Note: the PDK is modified. The flow below ran on IHP SG13G2 with a modified .lib file, in which the cells' delays, pin capacitances and power were randomly rescaled. The results are therefore not those of the original IHP SG13G2. The other PDK files (.lef, .gds, wire RC) are unchanged.

<file path="src/rtl/intersection_scheduler.sv">
// Four-approach intersection phase sequencer: TH, NN and NS vehicle greens plus a pedestrian phase,
// with round-robin service, rest-in-green, ALL_RED clearance and a millisecond phase timer.
`timescale 1ns/1ps
module intersection_scheduler #(
   parameter int unsigned T_MIN  = 8000,
   parameter int unsigned T_MAX  = 30000,
   parameter int unsigned T_AMB  = 3000,
   parameter int unsigned T_RED  = 1000,
   parameter int unsigned T_WALK = 10000
) (
   input  logic       CLK,
   input  logic       reset,
   input  logic       en,
   input  logic       ms_tick,
   input  logic       sens_th,
   input  logic       sens_nn,
   input  logic       sens_ns,
   input  logic [2:0] ped_btn,
   output logic [2:0] veh_go,
   output logic [2:0] veh_amber,
   output logic [2:0] turn_go,
   output logic [2:0] ped_go,
   output logic [2:0] phase,
   output logic       phase_start
);

   typedef enum logic [2:0] {
      ALL_RED = 3'd0,
      TH_G    = 3'd1,
      TH_A    = 3'd2,
      NN_G    = 3'd3,
      NN_A    = 3'd4,
      NS_G    = 3'd5,
      NS_A    = 3'd6,
      PED     = 3'd7
   } state_t;

   typedef enum logic [1:0] {
      SRV_TH  = 2'd0,
      SRV_NN  = 2'd1,
      SRV_NS  = 2'd2,
      SRV_PED = 2'd3
   } srv_t;

   state_t      state_q, state_d;
   logic [15:0] timer_q, timer_d;
   logic        ped_req_q, ped_req_d;
   srv_t        last_q, last_d;

   logic [2:0]  veh_go_q, veh_amber_q, turn_go_q, ped_go_q;
   logic [2:0]  veh_go_d, veh_amber_d, turn_go_d, ped_go_d;
   logic        phase_start_q, phase_start_d;

   logic        tick;
   logic [31:0] e;
   logic [3:0]  cand;
   logic [1:0]  idx;
   logic [1:0]  own;
   logic        found;
   logic        other;
   logic        green_exit;
   srv_t        pick;

   always_comb begin
      tick  = ms_tick & en;
      e     = 32'(timer_q) + 32'd1;
      cand  = {ped_req_q, sens_ns, sens_nn, sens_th};

      // Round-robin search starts one past the last served phase; TH when nothing is waiting.
      pick  = SRV_TH;
      found = 1'b0;
      idx   = '0;
      for (int unsigned k = 1; k <= 4; k++) begin
         idx = last_q + 2'(k);
         if (!found && cand[idx]) begin
            pick  = srv_t'(idx);
            found = 1'b1;
         end
      end

      case (state_q)
         NN_G:    own = 2'd1;
         NS_G:    own = 2'd2;
         default: own = 2'd0;
      endcase
      other      = |(cand & ~(4'b0001 << own));
      green_exit = (e >= T_MIN) && other && (!cand[own] || (e >= T_MAX));

      state_d = state_q;
      last_d  = last_q;
      if (tick) begin
         case (state_q)
            ALL_RED: begin
               if (e == T_RED) begin
                  last_d = pick;
                  case (pick)
                     SRV_TH:  state_d = TH_G;
                     SRV_NN:  state_d = NN_G;
                     SRV_NS:  state_d = NS_G;
                     default: state_d = PED;
                  endcase
               end
            end
            TH_G, NN_G, NS_G: begin
               if (green_exit) state_d = state_t'(state_q + 3'd1);
            end
            TH_A, NN_A, NS_A: begin
               if (e == T_AMB) state_d = ALL_RED;
            end
            default: begin
               if (e == T_WALK) state_d = ALL_RED;
            end
         endcase
      end

      // Request latching runs even while frozen; entering PED wins over a same-edge press.
      ped_req_d = ped_req_q | ((|ped_btn) && (state_q != PED));
      if (state_d == PED && state_q != PED) ped_req_d = 1'b0;

      timer_d = timer_q;
      if (state_d != state_q)              timer_d = '0;
      else if (tick && (timer_q != '1))    timer_d = timer_q + 16'd1;

      veh_go_d      = {state_d == NS_G, state_d == NN_G, state_d == TH_G};
      veh_amber_d   = {state_d == NS_A, state_d == NN_A, state_d == TH_A};
      turn_go_d     = {state_d == NN_G, state_d == NN_G, state_d == TH_G};
      ped_go_d      = {3{state_d == PED}};
      phase_start_d = (state_d != state_q);
   end

   always_ff @(posedge CLK) begin
      if (reset) begin
         state_q       <= ALL_RED;
         timer_q       <= '0;
         ped_req_q     <= 1'b0;
         last_q        <= SRV_PED;
         veh_go_q      <= '0;
         veh_amber_q   <= '0;
         turn_go_q     <= '0;
         ped_go_q      <= '0;
         phase_start_q <= 1'b0;
      end else begin
         state_q       <= state_d;
         timer_q       <= timer_d;
         ped_req_q     <= ped_req_d;
         last_q        <= last_d;
         veh_go_q      <= veh_go_d;
         veh_amber_q   <= veh_amber_d;
         turn_go_q     <= turn_go_d;
         ped_go_q      <= ped_go_d;
         phase_start_q <= phase_start_d;
      end
   end

   assign veh_go      = veh_go_q;
   assign veh_amber   = veh_amber_q;
   assign turn_go     = turn_go_q;
   assign ped_go      = ped_go_q;
   assign phase       = state_q;
   assign phase_start = phase_start_q;

endmodule
</file>
<file path="config.mk">
export PLATFORM = ihp-sg13g2
export DESIGN_NAME = intersection_scheduler
export DESIGN_NICKNAME = d
export VERILOG_FILES = /design/src/rtl/intersection_scheduler.sv
export SDC_FILE = /design/constraint.sdc
export NUM_CORES = 1
export LEC_CHECK = 0
export ABC_AREA = 1
export BUFFER_PORTS_ARGS = -buffer_cell sg13g2_buf_2
export CAP_MARGIN = 10
export CORE_ASPECT_RATIO = 0.8
export CORE_MARGIN = 20
export CORE_UTILIZATION = 55
export CTS_CLUSTER_DIAMETER = 30
export DETAILED_ROUTE_END_ITERATION = 10
export HOLD_SLACK_MARGIN = 0.08
export LIB_FILES = /design/modified/sg13g2_stdcell_typ_1p20V_25C.lib
export PLACE_DENSITY = 0.8
export SYNTH_ARGS = -nofsm -noshare
export SYNTH_HDL_FRONTEND = slang
export SYNTH_SLANG_ARGS = --single-unit
</file>
<file path="constraint.sdc">
create_clock -name CLK -period 6.1 [get_ports CLK]
set_input_delay 1.22 -clock CLK [delete_from_list [all_inputs] [get_ports CLK]]
set_output_delay 1.22 -clock CLK [all_outputs]
set_load 0.01 [all_outputs]
</file>
<file path="ihp-sg13g2_excerpts/config.mk">
# Some lines of ihp-sg13g2/config.mk
# A value set with ?= is a default, which the design's own settings replace.
export DONT_USE_CELLS += \
sg13g2_lgcp_1 \
sg13g2_sighold \
sg13g2_slgcp_1 \
sg13g2_dfrbp_2
export CORE_MARGIN ?= 17.5
export PLACE_DENSITY ?= 0.65
export MIN_ROUTING_LAYER    ?= Metal2
export MAX_ROUTING_LAYER    ?= Metal5
</file>
<file path="ihp-sg13g2_excerpts/tech.lef">
# Some lines of ihp-sg13g2/lef/sg13g2_tech.lef
LAYER Metal1
  TYPE ROUTING ;
  DIRECTION HORIZONTAL ;
  PITCH 0.42 ;
  WIDTH 0.16 ;
END Metal1
LAYER Metal2
  TYPE ROUTING ;
  DIRECTION VERTICAL ;
  PITCH 0.48 ;
  WIDTH 0.20 ;
END Metal2
LAYER Metal3
  TYPE ROUTING ;
  DIRECTION HORIZONTAL ;
  PITCH 0.42 ;
  WIDTH 0.20 ;
END Metal3
LAYER Metal4
  TYPE ROUTING ;
  DIRECTION VERTICAL ;
  PITCH 0.48 ;
  WIDTH 0.20 ;
END Metal4
LAYER Metal5
  TYPE ROUTING ;
  DIRECTION HORIZONTAL ;
  PITCH 0.42 ;
  WIDTH 0.20 ;
END Metal5
# Some lines of ihp-sg13g2/lef/sg13g2_stdcell.lef
SITE CoreSite
  CLASS CORE ;
  SIZE 0.48 BY 3.78 ;
END CoreSite
</file>
<file path="ihp-sg13g2_excerpts/setRC.tcl">
# Some lines of ihp-sg13g2/setRC.tcl
# kohm/um and pF/um, for estimates until the routed wires are extracted.
set_layer_rc -layer Metal2 -resistance 2.53519E-03 -capacitance 1.69121E-04
set_layer_rc -layer Metal3 -resistance 1.54329E-03 -capacitance 1.82832E-04
set_layer_rc -layer Metal4 -resistance 6.31424E-04 -capacitance 1.66454E-04
set_layer_rc -layer Metal5 -resistance 6.84051E-04 -capacitance 8.57431E-05
set_wire_rc -signal -resistance 2.07259E-03 -capacitance 1.73072E-04
set_wire_rc -clock -resistance 2.48603E-03 -capacitance 1.44812E-04
</file>
<file path="ihp-sg13g2_excerpts/modified/cells.lib">
/* Modified .lib (not the original IHP SG13G2 values) */
/* Excerpt of the modified library that the flow read. It holds, for a selection of cell families,
   the type with the most instances after synthesis of the first run. It also covers part of the
   worst setup path after synthesis of the first run. Some of that path's arcs have their delay
   table, with only the index points near the path's slews and loads. Of an arc's conditions, only
   those that set its delay on the path are kept. The other tables are samples, cut to their first
   index points. Everything else is left out. */
/* /design/modified/sg13g2_stdcell_typ_1p20V_25C.lib (modified) */
library (sg13g2_stdcell_typ_1p20V_25C) {
  delay_model : table_lookup;
  capacitive_load_unit (1,pf);
  leakage_power_unit : "1pW";
  time_unit : "1ns";
  voltage_unit : "1V";
  nom_voltage : 1.2;
  power_lut_template (POWER_7x7ds1) {
    variable_1 : input_transition_time;
    variable_2 : total_output_net_capacitance;
  }
  lu_table_template (TIMING_DELAY_7x7ds1) {
    variable_1 : input_net_transition;
    variable_2 : total_output_net_capacitance;
  }
  power_lut_template (passive_POWER_7x1ds1) {
    variable_1 : input_transition_time;
  }
  cell (sg13g2_a21oi_1) {
    area : 9.072;
    cell_leakage_power : 107.608;
    pin (Y) {
      direction : "output";
      function : "!((A1*A2)+B1)";
      max_capacitance : 0.3;
    }
    pin (A1) {
      direction : "input";
      capacitance : 0.00349615;
      rise_capacitance : 0.00346367;
      fall_capacitance : 0.00352863;
    }
    pin (A2) {
      direction : "input";
      capacitance : 0.00353741;
      rise_capacitance : 0.00359115;
      fall_capacitance : 0.00348367;
    }
    pin (B1) {
      direction : "input";
      capacitance : 0.00333882;
      rise_capacitance : 0.00342061;
      fall_capacitance : 0.00325704;
    }
  }
  cell (sg13g2_a22oi_1) {
    area : 10.8486;
    pin (Y) {
      direction : "output";
      function : "!((A1*A2)+(B1*B2))";
      max_capacitance : 0.3;
      timing () {
        related_pin : "A1";
        timing_sense : negative_unate;
        timing_type : combinational;
        when : "(A2 * B1)";
        cell_rise (TIMING_DELAY_7x7ds1) {
          index_1 ("0.0186, 0.0966");
          index_2 ("0.001, 0.0234, 0.039");
          values ( \
            "0.0762462, 0.261625, 0.388795", \
            "0.115659, 0.308587, 0.436282" \
          );
        }
      }
    }
    pin (A1) {
      direction : "input";
      capacitance : 0.00360019;
      rise_capacitance : 0.00357346;
      fall_capacitance : 0.00362691;
    }
    pin (A2) {
      direction : "input";
      capacitance : 0.003591;
      rise_capacitance : 0.00365059;
      fall_capacitance : 0.00353142;
    }
    pin (B1) {
      direction : "input";
      capacitance : 0.00352393;
      rise_capacitance : 0.00368306;
      fall_capacitance : 0.00336481;
    }
    pin (B2) {
      direction : "input";
      capacitance : 0.00349785;
      rise_capacitance : 0.0035714;
      fall_capacitance : 0.00342432;
    }
  }
  cell (sg13g2_and2_1) {
    area : 9.072;
    cell_leakage_power : 169.26;
    pin (X) {
      direction : "output";
      function : "(A*B)";
      max_capacitance : 0.3;
      timing () {
        related_pin : "A";
        timing_sense : positive_unate;
        timing_type : combinational;
        cell_rise (TIMING_DELAY_7x7ds1) {
          index_1 ("0.0186, 0.0966");
          index_2 ("0.001, 0.0234");
          values ( \
            "0.0696124, 0.141836", \
            "0.103412, 0.176657" \
          );
        }
      }
    }
    pin (A) {
      direction : "input";
      capacitance : 0.00287309;
      rise_capacitance : 0.00287514;
      fall_capacitance : 0.00287104;
    }
    pin (B) {
      direction : "input";
      capacitance : 0.00286582;
      rise_capacitance : 0.00292613;
      fall_capacitance : 0.0028055;
    }
  }
  cell (sg13g2_buf_1) {
    area : 7.2576;
    cell_leakage_power : 124.658;
    pin (X) {
      direction : "output";
      function : "A";
      max_capacitance : 0.3;
    }
    pin (A) {
      direction : "input";
      capacitance : 0.0024671;
      rise_capacitance : 0.00249908;
      fall_capacitance : 0.00243511;
    }
  }
  cell (sg13g2_buf_8) {
    area : 23.5872;
    pin (X) {
      direction : "output";
      function : "A";
      max_capacitance : 2.4;
      timing () {
        related_pin : "A";
        timing_sense : positive_unate;
        timing_type : combinational;
        cell_rise (TIMING_DELAY_7x7ds1) {
          index_1 ("0.0186, 0.0966");
          index_2 ("0.001, 0.1872, 0.312");
          values ( \
            "0.0765424, 0.176334, 0.236432", \
            "0.12834, 0.229742, 0.289636" \
          );
        }
      }
    }
    pin (A) {
      direction : "input";
      capacitance : 0.0093367;
      rise_capacitance : 0.00949265;
      fall_capacitance : 0.00918076;
    }
  }
  cell (sg13g2_dfrbpq_1) {
    area : 48.9888;
    cell_leakage_power : 413.518;
    pin (Q) {
      direction : "output";
      function : "IQ";
      max_capacitance : 0.3;
      timing () {
        related_pin : "CLK";
        timing_sense : non_unate;
        timing_type : rising_edge;
        cell_rise (TIMING_DELAY_7x7ds1) {
          index_1 ("0.0186, 0.0966");
          index_2 ("0.001, 0.0234, 0.039");
          values ( \
            "0.304808, 0.432034, 0.5165", \
            "0.378072, 0.506419, 0.591111" \
          );
        }
      }
    }
    pin (CLK) {
      direction : "input";
      capacitance : 0.00318513;
      rise_capacitance : 0.00341475;
      fall_capacitance : 0.00291724;
      internal_power () {
        rise_power (passive_POWER_7x1ds1) {
          index_1 ("0.0186, 0.0966, 0.174");
          values ( \
            "0.00729089, 0.00703593, 0.00705335" \
          );
        }
      }
    }
    pin (D) {
      direction : "input";
      capacitance : 0.00163256;
      rise_capacitance : 0.00162096;
      fall_capacitance : 0.00164418;
    }
    pin (RESET_B) {
      direction : "input";
      capacitance : 0.00584966;
      rise_capacitance : 0.00586108;
      fall_capacitance : 0.00584014;
    }
    ff (IQ,IQN) {
      clear : "RESET_B'";
      clocked_on : "CLK";
      next_state : "D";
    }
  }
  cell (sg13g2_inv_1) {
    area : 5.4432;
    cell_leakage_power : 80.6441;
    pin (Y) {
      direction : "output";
      function : "!(A)";
      max_capacitance : 0.3;
      timing () {
        related_pin : "A";
        timing_sense : negative_unate;
        timing_type : combinational;
        cell_rise (TIMING_DELAY_7x7ds1) {
          index_1 ("0.0186, 0.0966");
          index_2 ("0.001, 0.0234");
          values ( \
            "0.0322866, 0.133288", \
            "0.0625384, 0.199985" \
          );
        }
      }
    }
    pin (A) {
      direction : "input";
      capacitance : 0.0030395;
      rise_capacitance : 0.00309435;
      fall_capacitance : 0.00298465;
    }
  }
  cell (sg13g2_nand2_1) {
    area : 7.2576;
    cell_leakage_power : 90.1826;
    pin (Y) {
      direction : "output";
      function : "!(A*B)";
      max_capacitance : 0.3;
      internal_power () {
        related_pin : "B";
        rise_power (POWER_7x7ds1) {
          index_1 ("0.0186, 0.0966, 0.174");
          index_2 ("0.001, 0.0234, 0.039");
          values ( \
            "0.00153452, 0.00165058, 0.00163117", \
            "0.00141451, 0.0015435, 0.00154758", \
            "0.00150603, 0.00149498, 0.00152418" \
          );
        }
      }
    }
    pin (A) {
      direction : "input";
      capacitance : 0.00303023;
      rise_capacitance : 0.00307402;
      fall_capacitance : 0.00298643;
    }
    pin (B) {
      direction : "input";
      capacitance : 0.00312703;
      rise_capacitance : 0.00325083;
      fall_capacitance : 0.00300321;
    }
  }
  cell (sg13g2_nand2b_1) {
    area : 9.072;
    pin (Y) {
      direction : "output";
      function : "!(!A_N*B)";
      max_capacitance : 0.3;
      timing () {
        related_pin : "A_N";
        timing_sense : positive_unate;
        timing_type : combinational;
        cell_rise (TIMING_DELAY_7x7ds1) {
          index_1 ("0.174, 0.3294");
          index_2 ("0.001, 0.0234");
          values ( \
            "0.157583, 0.256222", \
            "0.201447, 0.303401" \
          );
        }
      }
    }
    pin (A_N) {
      direction : "input";
      capacitance : 0.00235429;
      rise_capacitance : 0.00238571;
      fall_capacitance : 0.00232287;
    }
    pin (B) {
      direction : "input";
      capacitance : 0.00317664;
      rise_capacitance : 0.0033009;
      fall_capacitance : 0.00305239;
    }
  }
  cell (sg13g2_nor2_1) {
    area : 7.2576;
    cell_leakage_power : 64.6803;
    pin (Y) {
      direction : "output";
      function : "!(A+B)";
      max_capacitance : 0.3;
      timing () {
        related_pin : "A";
        timing_sense : negative_unate;
        timing_type : combinational;
        cell_rise (TIMING_DELAY_7x7ds1) {
          index_1 ("0.0186, 0.0966");
          index_2 ("0.001, 0.0234, 0.039");
          values ( \
            "0.0801205, 0.330271, 0.501749", \
            "0.125316, 0.389716, 0.561771" \
          );
        }
      }
    }
    pin (A) {
      direction : "input";
      capacitance : 0.00364882;
      rise_capacitance : 0.00361462;
      fall_capacitance : 0.00368302;
    }
    pin (B) {
      direction : "input";
      capacitance : 0.00350287;
      rise_capacitance : 0.00359132;
      fall_capacitance : 0.00341441;
    }
  }
  cell (sg13g2_o21ai_1) {
    area : 9.072;
    cell_leakage_power : 154.501;
    pin (Y) {
      direction : "output";
      function : "!((A1+A2)*B1)";
      max_capacitance : 0.3;
      timing () {
        related_pin : "B1";
        timing_sense : negative_unate;
        timing_type : combinational;
        when : "(!A1 * A2)";
        cell_rise (TIMING_DELAY_7x7ds1) {
          index_1 ("0.0186, 0.0966, 0.174");
          index_2 ("0.001, 0.0234");
          values ( \
            "0.048753, 0.193185", \
            "0.0929851, 0.273896", \
            "0.116273, 0.341217" \
          );
        }
      }
    }
    pin (A1) {
      direction : "input";
      capacitance : 0.00421444;
      rise_capacitance : 0.00433023;
      fall_capacitance : 0.00409865;
    }
    pin (A2) {
      direction : "input";
      capacitance : 0.00417575;
      rise_capacitance : 0.00440942;
      fall_capacitance : 0.00394207;
    }
    pin (B1) {
      direction : "input";
      capacitance : 0.00401204;
      rise_capacitance : 0.00412453;
      fall_capacitance : 0.00389955;
    }
  }
  cell (sg13g2_tiehi) {
    area : 7.2576;
    cell_leakage_power : 72.002;
    pin (L_HI) {
      direction : "output";
      function : "1";
    }
  }
  cell (sg13g2_xnor2_1) {
    area : 14.5152;
    cell_leakage_power : 220.087;
    pin (Y) {
      direction : "output";
      function : "!(A^B)";
      max_capacitance : 0.3;
      timing () {
        related_pin : "A";
        timing_sense : non_unate;
        timing_type : combinational;
        cell_rise (TIMING_DELAY_7x7ds1) {
          index_1 ("0.0186, 0.0966");
          index_2 ("0.001, 0.0234, 0.039");
          values ( \
            "0.056028, 0.192007, 0.284637", \
            "0.0843959, 0.22514, 0.318145" \
          );
        }
      }
      internal_power () {
        related_pin : "B";
        rise_power (POWER_7x7ds1) {
          index_1 ("0.0186, 0.0966, 0.174");
          index_2 ("0.001, 0.0234");
          values ( \
            "0.00867058, 0.00863454", \
            "0.00830304, 0.00847488", \
            "0.00830912, 0.00849008" \
          );
        }
      }
    }
    pin (A) {
      direction : "input";
      capacitance : 0.00702724;
      rise_capacitance : 0.00706873;
      fall_capacitance : 0.00698575;
    }
    pin (B) {
      direction : "input";
      capacitance : 0.00636039;
      rise_capacitance : 0.00638701;
      fall_capacitance : 0.00633376;
    }
  }
}
</file>
The following results are with the modified .lib, not the original.
The excerpt's cells in the synthesized netlist of the first run --
Instances and area:
- nand2_1 | count 41, area of all instances 297.6 um^2
- dfrbpq_1 | count 30, area of all instances 1469.7 um^2
- inv_1 | count 26, area of all instances 141.5 um^2
- nor2_1 | count 22, area of all instances 159.7 um^2
- and2_1 | count 19, area of all instances 172.4 um^2
- xnor2_1 | count 16, area of all instances 232.2 um^2
- o21ai_1 | count 13, area of all instances 117.9 um^2
- a21oi_1 | count 11, area of all instances 99.8 um^2
- buf_1 | count 8, area of all instances 58.1 um^2
- buf_8 | count 3, area of all instances 70.8 um^2
- a22oi_1 | count 3, area of all instances 32.5 um^2
- nand2b_1 | count 2, area of all instances 18.1 um^2
- tiehi | count 1, area of all instances 7.3 um^2
- other types (16) | count 85, area of all instances 992.5 um^2
- total | count 280, area of all instances 3870.0 um^2

Cell delays on the worst setup path before layout of the first run --
OpenSTA, ideal clock, no wires.
Start of the path: path type input to register, input arrival 1.2200 ns
Arc by arc:
- inv_1 | arc A to Y, edges fall to rise, slew at the input 0.0000 ns, output load 0.0067 pF, arc delay 0.0484 ns
- nand2_1 | arc A to Y, edges rise to fall, slew at the input 0.0493 ns, output load 0.0039 pF, arc delay 0.0773 ns
- o21ai_1 | arc B1 to Y, edges fall to rise, slew at the input 0.0641 ns, output load 0.0055 pF, arc delay 0.1076 ns
- nand2b_1 | arc A_N to Y, edges rise to rise, slew at the input 0.1770 ns, output load 0.0074 pF, arc delay 0.1865 ns
- nand2_1 | arc B to Y, edges rise to fall, slew at the input 0.0868 ns, output load 0.0064 pF, arc delay 0.1208 ns
- inv_1 | arc A to Y, edges fall to rise, slew at the input 0.0815 ns, output load 0.0072 pF, arc delay 0.0928 ns
- nand2_1 | arc A to Y, edges rise to fall, slew at the input 0.0768 ns, output load 0.0071 pF, arc delay 0.1132 ns
- inv_1 | arc A to Y, edges fall to rise, slew at the input 0.0951 ns, output load 0.0031 pF, arc delay 0.0746 ns
- nand2_1 | arc A to Y, edges rise to fall, slew at the input 0.0574 ns, output load 0.0036 pF, arc delay 0.0793 ns
- a22oi_1 | arc A1 to Y, edges fall to rise, slew at the input 0.0628 ns, output load 0.0065 pF, arc delay 0.1452 ns
- nand3_1 | arc C to Y, edges rise to fall, slew at the input 0.1451 ns, output load 0.0028 pF, arc delay 0.1558 ns
- and3_1 | arc C to X, edges fall to fall, slew at the input 0.0856 ns, output load 0.0060 pF, arc delay 0.1212 ns
- nand3_1 | arc C to Y, edges fall to rise, slew at the input 0.0350 ns, output load 0.0029 pF, arc delay 0.0642 ns
- and2_1 | arc A to X, edges rise to rise, slew at the input 0.0904 ns, output load 0.0095 pF, arc delay 0.1285 ns
- buf_8 | arc A to X, edges rise to rise, slew at the input 0.0559 ns, output load 0.0295 pF, arc delay 0.1167 ns
- buf_8 | arc A to X, edges rise to rise, slew at the input 0.0408 ns, output load 0.0329 pF, arc delay 0.1085 ns
- and4_1 | arc C to X, edges rise to rise, slew at the input 0.0421 ns, output load 0.0016 pF, arc delay 0.1538 ns
At the end point: arrival 3.1144 ns, data required time 5.8628 ns, slack 2.7484 ns

The following results are with the modified .lib, not the original.
==> results of run 1 <==
critical path: stages:
cell and delay, ns:
buf_2 0.09, inv_1 0.09, nand2_1 0.12, o21ai_1 0.15, nand2b_1 0.21, nand2_1 0.14, inv_1 0.12, nand2_1 0.14
inv_1 0.08, nand2_1 0.09, a22oi_1 0.19, nand3_1 0.18, and3_1 0.14, nand3_1 0.08, and2_1 0.19, buf_1 0.26
and4_1 0.22
per-layer routing:
layer | wire (microns) | vias to the layer above | global-route usage (%)
Metal5 | 0 | - | 0
Metal4 | 197 | 0 | 0
Metal3 | 3054 | 49 | 10.56
Metal2 | 3569 | 804 | 16.57
Metal1 | - | 1034 | -
kinds of logic after synthesis:
| logic type | Yosys count | share of synthesized area (%) |
|---|---|---|
| xor gates and xnor gates | 17 | 6.376 |
| AOI/OAI and AO/OA | 30 | 7.592 |
| and+or+nand+nor | 158 | 38.30 |
| DFF | 30 | 37.98 |
| other | 1 | 0.1875 |
| buffers and inverters | 44 | 9.564 |
power groups by stage:
| stage | sequential, mW | clock [mW] | combinational [mW] |
|---|---|---|---|
| final | 0.184 | 0.111 | 0.0476 |
| after global routing | 0.184 | 0.122 | 0.0531 |
| after CTS | 0.184 | 0.112 | 0.0472 |
| after detailed placement | 0.187 | 0 | 0.0468 |
| after global placement | 0.186 | 0 | 0.0458 |
| after floorplan | 0.186 | 0 | 0.0370 |
stage by stage:
step / area, sq um / hold slack, ns / setup slack, ns / cells
after floorplan: 4081 / 0.5640 / 2.748 / 309
final: 4315 / 0.6273 / 2.501 / 340
after detailed placement: 4173 / 0.5956 / 2.248 / 329
after global routing: 4315 / 0.6471 / 2.292 / 340
after global placement: 4173 / 0.5875 / 2.354 / 329
after CTS: 4315 / 0.6246 / 2.572 / 340
worst max-delay path by stage:
stage,from,to,slack (ns)
finish,sens_th,timer_q[3]$_SDFFE_PP0P_,2.50
floorplan,sens_th,timer_q[0]$_SDFFE_PP0P_,2.75
global placement,sens_ns,timer_q[7]$_SDFFE_PP0P_,2.35
detailed placement,sens_th,timer_q[3]$_SDFFE_PP0P_,2.25
CTS,sens_th,timer_q[3]$_SDFFE_PP0P_,2.57
global route,phase[1]$_SDFF_PP0_,veh_go[2]$_SDFF_PP0_,2.29
state kept, by name (all words and copies together) (netlist names):
name / count
phase_start: 1
timer_q: 16
phase: 3
veh_go: 3
ped_go: 1
last_q: 2
veh_amber: 3
ped_req_q: 1
cell usage in the layout, fill, tap and decap left out, types with 3 or more instances in the layout:
master	instances
and2_1	19
and4_1	17
nand3_1	23
dfrbpq_1	30
nor2_1	22
xnor2_1	16
buf_4	9
nand2_2	9
inv_2	3
nor3_1	6
nor2_2	3
a21oi_2	3
nand4_1	3
and3_1	6
a22oi_1	3
and3_2	4
buf_2	25
o21ai_1	13
buf_1	10
inv_1	28
tiehi	30
a21oi_1	11
nand2_1	41
area by class of cell:
cell class | instances | area (sq um) | area share [%]
Multi-Input combinational cell | 205 | 2023 | 46.89
Timing Repair Buffer | 35 | 299.4 | 6.939
Tie cell | 30 | 217.7 | 5.046
Clock inverter | 2 | 10.89 | 0.2523
Inverter | 29 | 163.3 | 3.785
Clock buffer | 9 | 130.6 | 3.028
Sequential cell | 30 | 1470 | 34.06
==> metrics.md, run 1 <==
| Metric | Value |
|---|---|
| Status | completed |
| NetSw | roughly 0.09 mW |
| Core ar. | around 6700 sq um |
| Vias post-DR | roughly 1900 |
| Mapped Cells | 280 |
| Ranking of synthesized cells by area | dfrbpq_1 (38%), nand2_1 (7.7%), and4_1 (6.4%) |
| Fraction of layout cells with a size suffix above 1 | about 16% |
| Cts repair resizes | 0 |
| Final period util | about three fifths |
| # rows | 19 |
| Syn avg cell area | 13.82 sq um |
| Final nets | 350 |
| Area grow syn2layout | 11.49% |
| Flops & latches, synth | 30 |
| Final hold violations | 0 |
| Worst slew margin | between 70% and 80% |
| Internal power component | between 0.2 and 0.3 mW |
| CTS sink cnt | 30 |
| Most common library cells after synthesis | nand2_1 (41), dfrbpq_1 (30), inv_1 (26), nand3_1 (23), nor2_1 (22) |
| Sequential area share after synthesis | approximately 38% |
| Post-CTS Setup Bufs | 0 |
| CP Data Required Time | 6.19 ns |
| First-pass GRT wire length | about 11 mm |
| Overflow after GRT | 0 |
| Tap Count | 0 |
| Vias per inst | 5.550 |
| Detail Route Antenna Nets | 0 |
| Gpl congestion | between 0.4 and 0.5 |
| Net Sw Frac | between 20% and 30% |
| Largest area contributor in the netlist | dfrbpq_1 |
| R2R setup slack | approximately 2.6 ns |
| # hold bufs at CTS | 0 |
| Die Footprint | between 15000 and 20000 sq um |
| Seq pwr share | 53.8% |
| IO Port Bufs | 25 |
| Ys flop type | dfrbpq_1 |
| Top cell type's share of synthesized area | a little under two fifths |
| First-pass DRT Iterations | 4 |
| Setup TNS Final | 0 ns |
| Min-delay src | timer_q[2]$_SDFFE_PP0P_ |
| Num CTS Buffers | 9 |
| Startpoint Class | primary input |
| Synth Warn # | 1 |
| VDD IR-drop max | around 620 uV |
| Class of the worst hold path | register to register |
| WP data arrival | 3.69 ns |
| Mapped Area | about 3900 sq um |
| Crit end category | register |
| Tot Pwr | between 0.3 and 0.4 mW |
| Clock transition at path regs | 0.05 ns |
| Worst reg2reg path endpoint | timer_q[3]$_SDFFE_PP0P_ |
| Max-cap viol count | 0 |
| Worst reg2reg path startpoint | phase[1]$_SDFF_PP0_ |
| Dpl hpwl | around 5.5 mm |
| Vias in the first global route | ~1900 |
| PwrDens | about 79 nW/um^2 |
| Distinct cells, synth | 29 |
| Fillers | ~370 |
| Max Slew Vio Count | 0 |
| Fmax | 277.8 MHz |
| Clock power frac | between 30% and 40% |
| I/O pins | 26 |
| Clock skew | 0.005361 ns |
| Final min period | between 3 and 4 ns |
| Die Wd | ~130 microns |
| Max-fanout violation count | 0 |
| Leakage | 194.6 nW |
| Tot GR Track Use | under 10% |
| Clk buf depth | 2 |
| RSZ-0062 raised after global routing | false |
| Comb pwr share | 13.9% |
| Count leader, synth | nand2_1 |
| Setup CP Type | primary input to register |
| Clock Tree Root | buf_4 |
| FF-to-FF path depth | 15 |
| Util after Layout | between 60 and 70% |
| CTS tree | done |
| Avg WL per Cell | ~20 microns |
| Starting Density | a little under three fifths |
| Maximum net fanout on the critical path | 8 |
| Die Y | between 100 and 150 microns |
| Hold Path End | timer_q[2]$_SDFFE_PP0P_ |
| Worst Hold Depth | 2 |
| DRC errors left | 0 |
| Diode count | 0 |
| Worst slew pin tran | around 0.62 ns |
| Largest net degree at the start of global routing | 9 |
| Max H-tree Level | 3 |
| Setup Viol. Count Final | 0 |
| Final wirelength | slightly below 7 mm |
| DRT iter0 DRCs | 54 |
| Worst skew pair latency | roughly 0.33 ns |
| Initial antenna violation count | 0 |
Power figures use the tool's default switching activity.
==> inputs of run 2 (changes only) <==
clock period = 3.7 ns   (was 6.1 ns; I/O delays follow)
The following results are with the modified .lib, not the original.
==> run 2 against run 1 <==
Design area grew 0.25%; flip-flop and latch count is the same; non-clock buffer count is the same; total power grew 65%; clock power grew 63%; register-to-register slack lost 2.2 ns; cell count is the same; first-iteration DRC count grew 43%; critical endpoint is now timer_q[11]$_SDFFE_PP0P_; highest routed layer unchanged.
==> metrics.md, run 2 (synthesis results as in run 1) <==
| Metric | Value |
|---|---|
| Initial antenna violation count | 0 (unchanged) |
| CP Data Required Time | 3.79 ns (-2.40 ns) |
| Util after Layout | 64.35% (+0.16 points) |
| Final hold violations | 0 (unchanged) |
| Diode count | 0 (unchanged) |
| Net Sw Frac | 25.56% (-0.19 points) |
| Routing usage on Metal4 | 0% (unchanged) |
| Fin cells | 340 (unchanged) |
| WP data arrival | 3.44 ns (-0.25 ns) |
| # placed instances | 329 (unchanged) |
| Core ar. | 6722 sq um (unchanged) |
| Leakage | 195.4 nW (+0.41%) |
| Gpl congestion | 0.4655 (+0.24%) |
| Clock power frac | 32.0% (-0.3 points) |
| IO Port Bufs | 25 (unchanged) |
| Clock Tree Root | buf_4 |
| Global route hottest layer | Metal2 |
| CTS sink cnt | 30 (unchanged) |
| DRC errors left | 0 (unchanged) |
| Register area | 1471 sq um (+0.12%) |
| Worst reg2reg path startpoint | timer_q[1]$_SDFFE_PP0P_ |
| Vias in the first global route | 1862 (-4.0%) |
| First-pass GRT wire length | 10.63 mm (-4.9%) |
| Area grow syn2layout | 11.77% |
| Largest Register | timer_q |
| Die Footprint | 15390 sq um (unchanged) |
| Tap Count | 0 (unchanged) |
| R2R setup slack | 0.35 ns (-2.22 ns) |
| Setup Viol. Count Final | 0 (unchanged) |
| I/O pins | 26 (unchanged) |
| Max-cap viol count | 0 (unchanged) |
| Critical Path Source | timer_q[1]$_SDFFE_PP0P_ |
| Worst hold slack | 0.6348 ns (+0.007522 ns) |
| Max H-tree Level | 3 (unchanged) |
| Slowest cell on the critical path | dfrbpq_1 |
| Crit-path cells | and3_2 > and3_2 > nand2_1 > xnor2_1 > inv_1 > nand2_1 > inv_1 > nand3_1 > nor2_2 > nand2_2 > a21oi_2 > and2_1 > nand2_2 > nand3_1 > and2_1 > buf_1 > and4_1 |
| Dpl hpwl | 5.255 mm (-4.2%) |
| Crit end category | register |
| First-pass DRT Iterations | 4 (unchanged) |
| Setup TNS Final | 0 ns (unchanged) |
| Clock transition at path regs | 0.05 ns (about the same) |
| Num CTS Buffers | 9 (unchanged) |
| Setup CP Type | register to register |
| Largest net degree at the start of global routing | 9 (unchanged) |
| Comb pwr share | 14.1% (+0.2 points) |
| Clock skew | 0.01239 ns (+0.007033 ns) |
| Worst reg2reg path endpoint | timer_q[11]$_SDFFE_PP0P_ |
| NetSw | 0.1440 mW (+63%) |
| Starting Density | 57.57% (unchanged) |
| CTS tree | done |
| Die Y | 115.0 microns (unchanged) |
| Avg WL per Cell | 19.35 microns (-3.6%) |
| # rows | 19 (unchanged) |
| Fillers | 363 (-1.6%) |
| Vias post-DR | 1889 (+0.11%) |
| FF-to-FF path depth | 17 (+2) |
| Worst slew margin | 77.23% (+1.8 points) |
| Max-fanout violation count | 0 (unchanged) |
| Detail Route Antenna Nets | 0 (unchanged) |
| Final period util | roughly nine tenths |
| Seq pwr share | 53.9% (about the same) |
| Final wirelength | 6.578 mm (-3.6%) |
| Final min period | 3.349 ns |
| Startpoint Class | register |
| Class of the worst hold path | register to register |
| Min-delay src | timer_q[2]$_SDFFE_PP0P_ |
| Internal power component | 0.4193 mW (+65%) |
| RSZ-0062 raised after global routing | false |
| Max Slew Vio Count | 0 (unchanged) |
| Metal2 GRT Util | 15.21% (-1.4 points) |
| Max FFs per register | 16 (unchanged) |
| Maximum net fanout on the critical path | 6 (-2) |
| Overflow after GRT | 0 (unchanged) |
| Commonest non-fill, non-tap cell in the layout | nand2_1 |
| Most frequent cells in the layout | nand2_1 (41), tiehi (30), dfrbpq_1 (29) |
| Final nets | 350 (unchanged) |
| PwrDens | 130.3 nW/um^2 (+64%) |
| Status | completed |
| Tot GR Track Use | 6.279% (-0.28 points) |
| Fmax | between 200 and 300 MHz |
| Metal3 usage | 10.56% (unchanged) |
| Multi-input gate area | 2029 sq um (+0.27%) |
| Vias per inst | 5.556 (+0.11%) |
| Die Wd | 133.8 microns (unchanged) |
| Worst skew pair latency | 0.33 ns (about the same) |
| Worst setup path endpoint | timer_q[11]$_SDFFE_PP0P_ |
| VDD IR-drop max | 3348 uV (+440%) |
| Worst slew pin tran | 0.5709 ns (-0.04577 ns) |
| Fraction of layout cells with a size suffix above 1 | 17.65% (+1.2 points) |
| Slowest stage delay, CP | 0.41 ns (+0.15 ns) |
| DRT iter0 DRCs | 77 (+43%) |
| Clk buf depth | 2 (unchanged) |
-- run 2: cell count changes in the layout (fill, tap and decap cells not counted) --
cell / before / now
a21oi_1: 11 / 10
buf_2: 25 / 27
buf_1: 10 / 8
dfrbpq_1: 30 / 29
a21oi_2: 3 / 4
dfrbpq_2: 0 / 1
-- run 2: worst min-delay path by stage --
stage,to,slack (ns),cells after the start
global route,phase_start$_SDFF_PP0_,0.65,2
CTS,timer_q[2]$_SDFFE_PP0P_,0.63,2
detailed placement,timer_q[2]$_SDFFE_PP0P_,0.59,2
finish,timer_q[2]$_SDFFE_PP0P_,0.63,2
global placement,timer_q[2]$_SDFFE_PP0P_,0.60,2
floorplan,timer_q[2]$_SDFFE_PP0P_,0.56,2
-- run 2: layout make-up --
cell class / instances / share of cell area, %
Multi-Input combinational cell: 205 / 46.90
Sequential cell: 30 / 34.02
Inverter: 29 / 3.775
Clock buffer: 9 / 3.020
Tie cell: 30 / 5.034
Clock inverter: 2 / 0.2517
Timing Repair Buffer: 35 / 7.005
-- run 2: routing by layer --
layer	vias to the layer above	wire, microns
Metal1	1038	-
Metal2	818	3395
Metal3	33	3028
Metal4	0	155
Metal5	-	0
-- run 2: through the flow --
stage	total power [mW]	setup WS, ns	instance area, sq um
floorplan	0.3676	0.7606	4081
global placement	0.3834	0.3558	4175
detailed placement	0.3854	0.2419	4175
CTS	0.5700	0.3099	4316
global route	0.5951	0.03381	4326
finish	0.5635	0.3509	4326
-- run 2: critical path: cells and delay by family (launching register included) --
kind | cells | cell delay [ns]
DFF | 1 | 0.41
buffers and inverters | 3 | 0.48
and+or+nand+nor | 12 | 1.92
AOI/OAI and AO/OA | 1 | 0.14
xor gates and xnor gates | 1 | 0.15
-- run 2: timing repair --
item	CTS	global route
gates resized for setup	0	3
endpoints found under the hold margin	0	0
hold buffers	0	0
endpoints found under the setup margin	0	15
setup buffers	0	0
-- run 2: power by group through the flow --
stage	clock, mW	combinational, mW	sequential (mW)
after floorplan	0	0.0610	0.307
after global placement	0	0.0760	0.307
after detailed placement	0	0.0777	0.308
after CTS	0.189	0.0782	0.303
after global routing	0.202	0.0889	0.304
final	0.181	0.0794	0.304
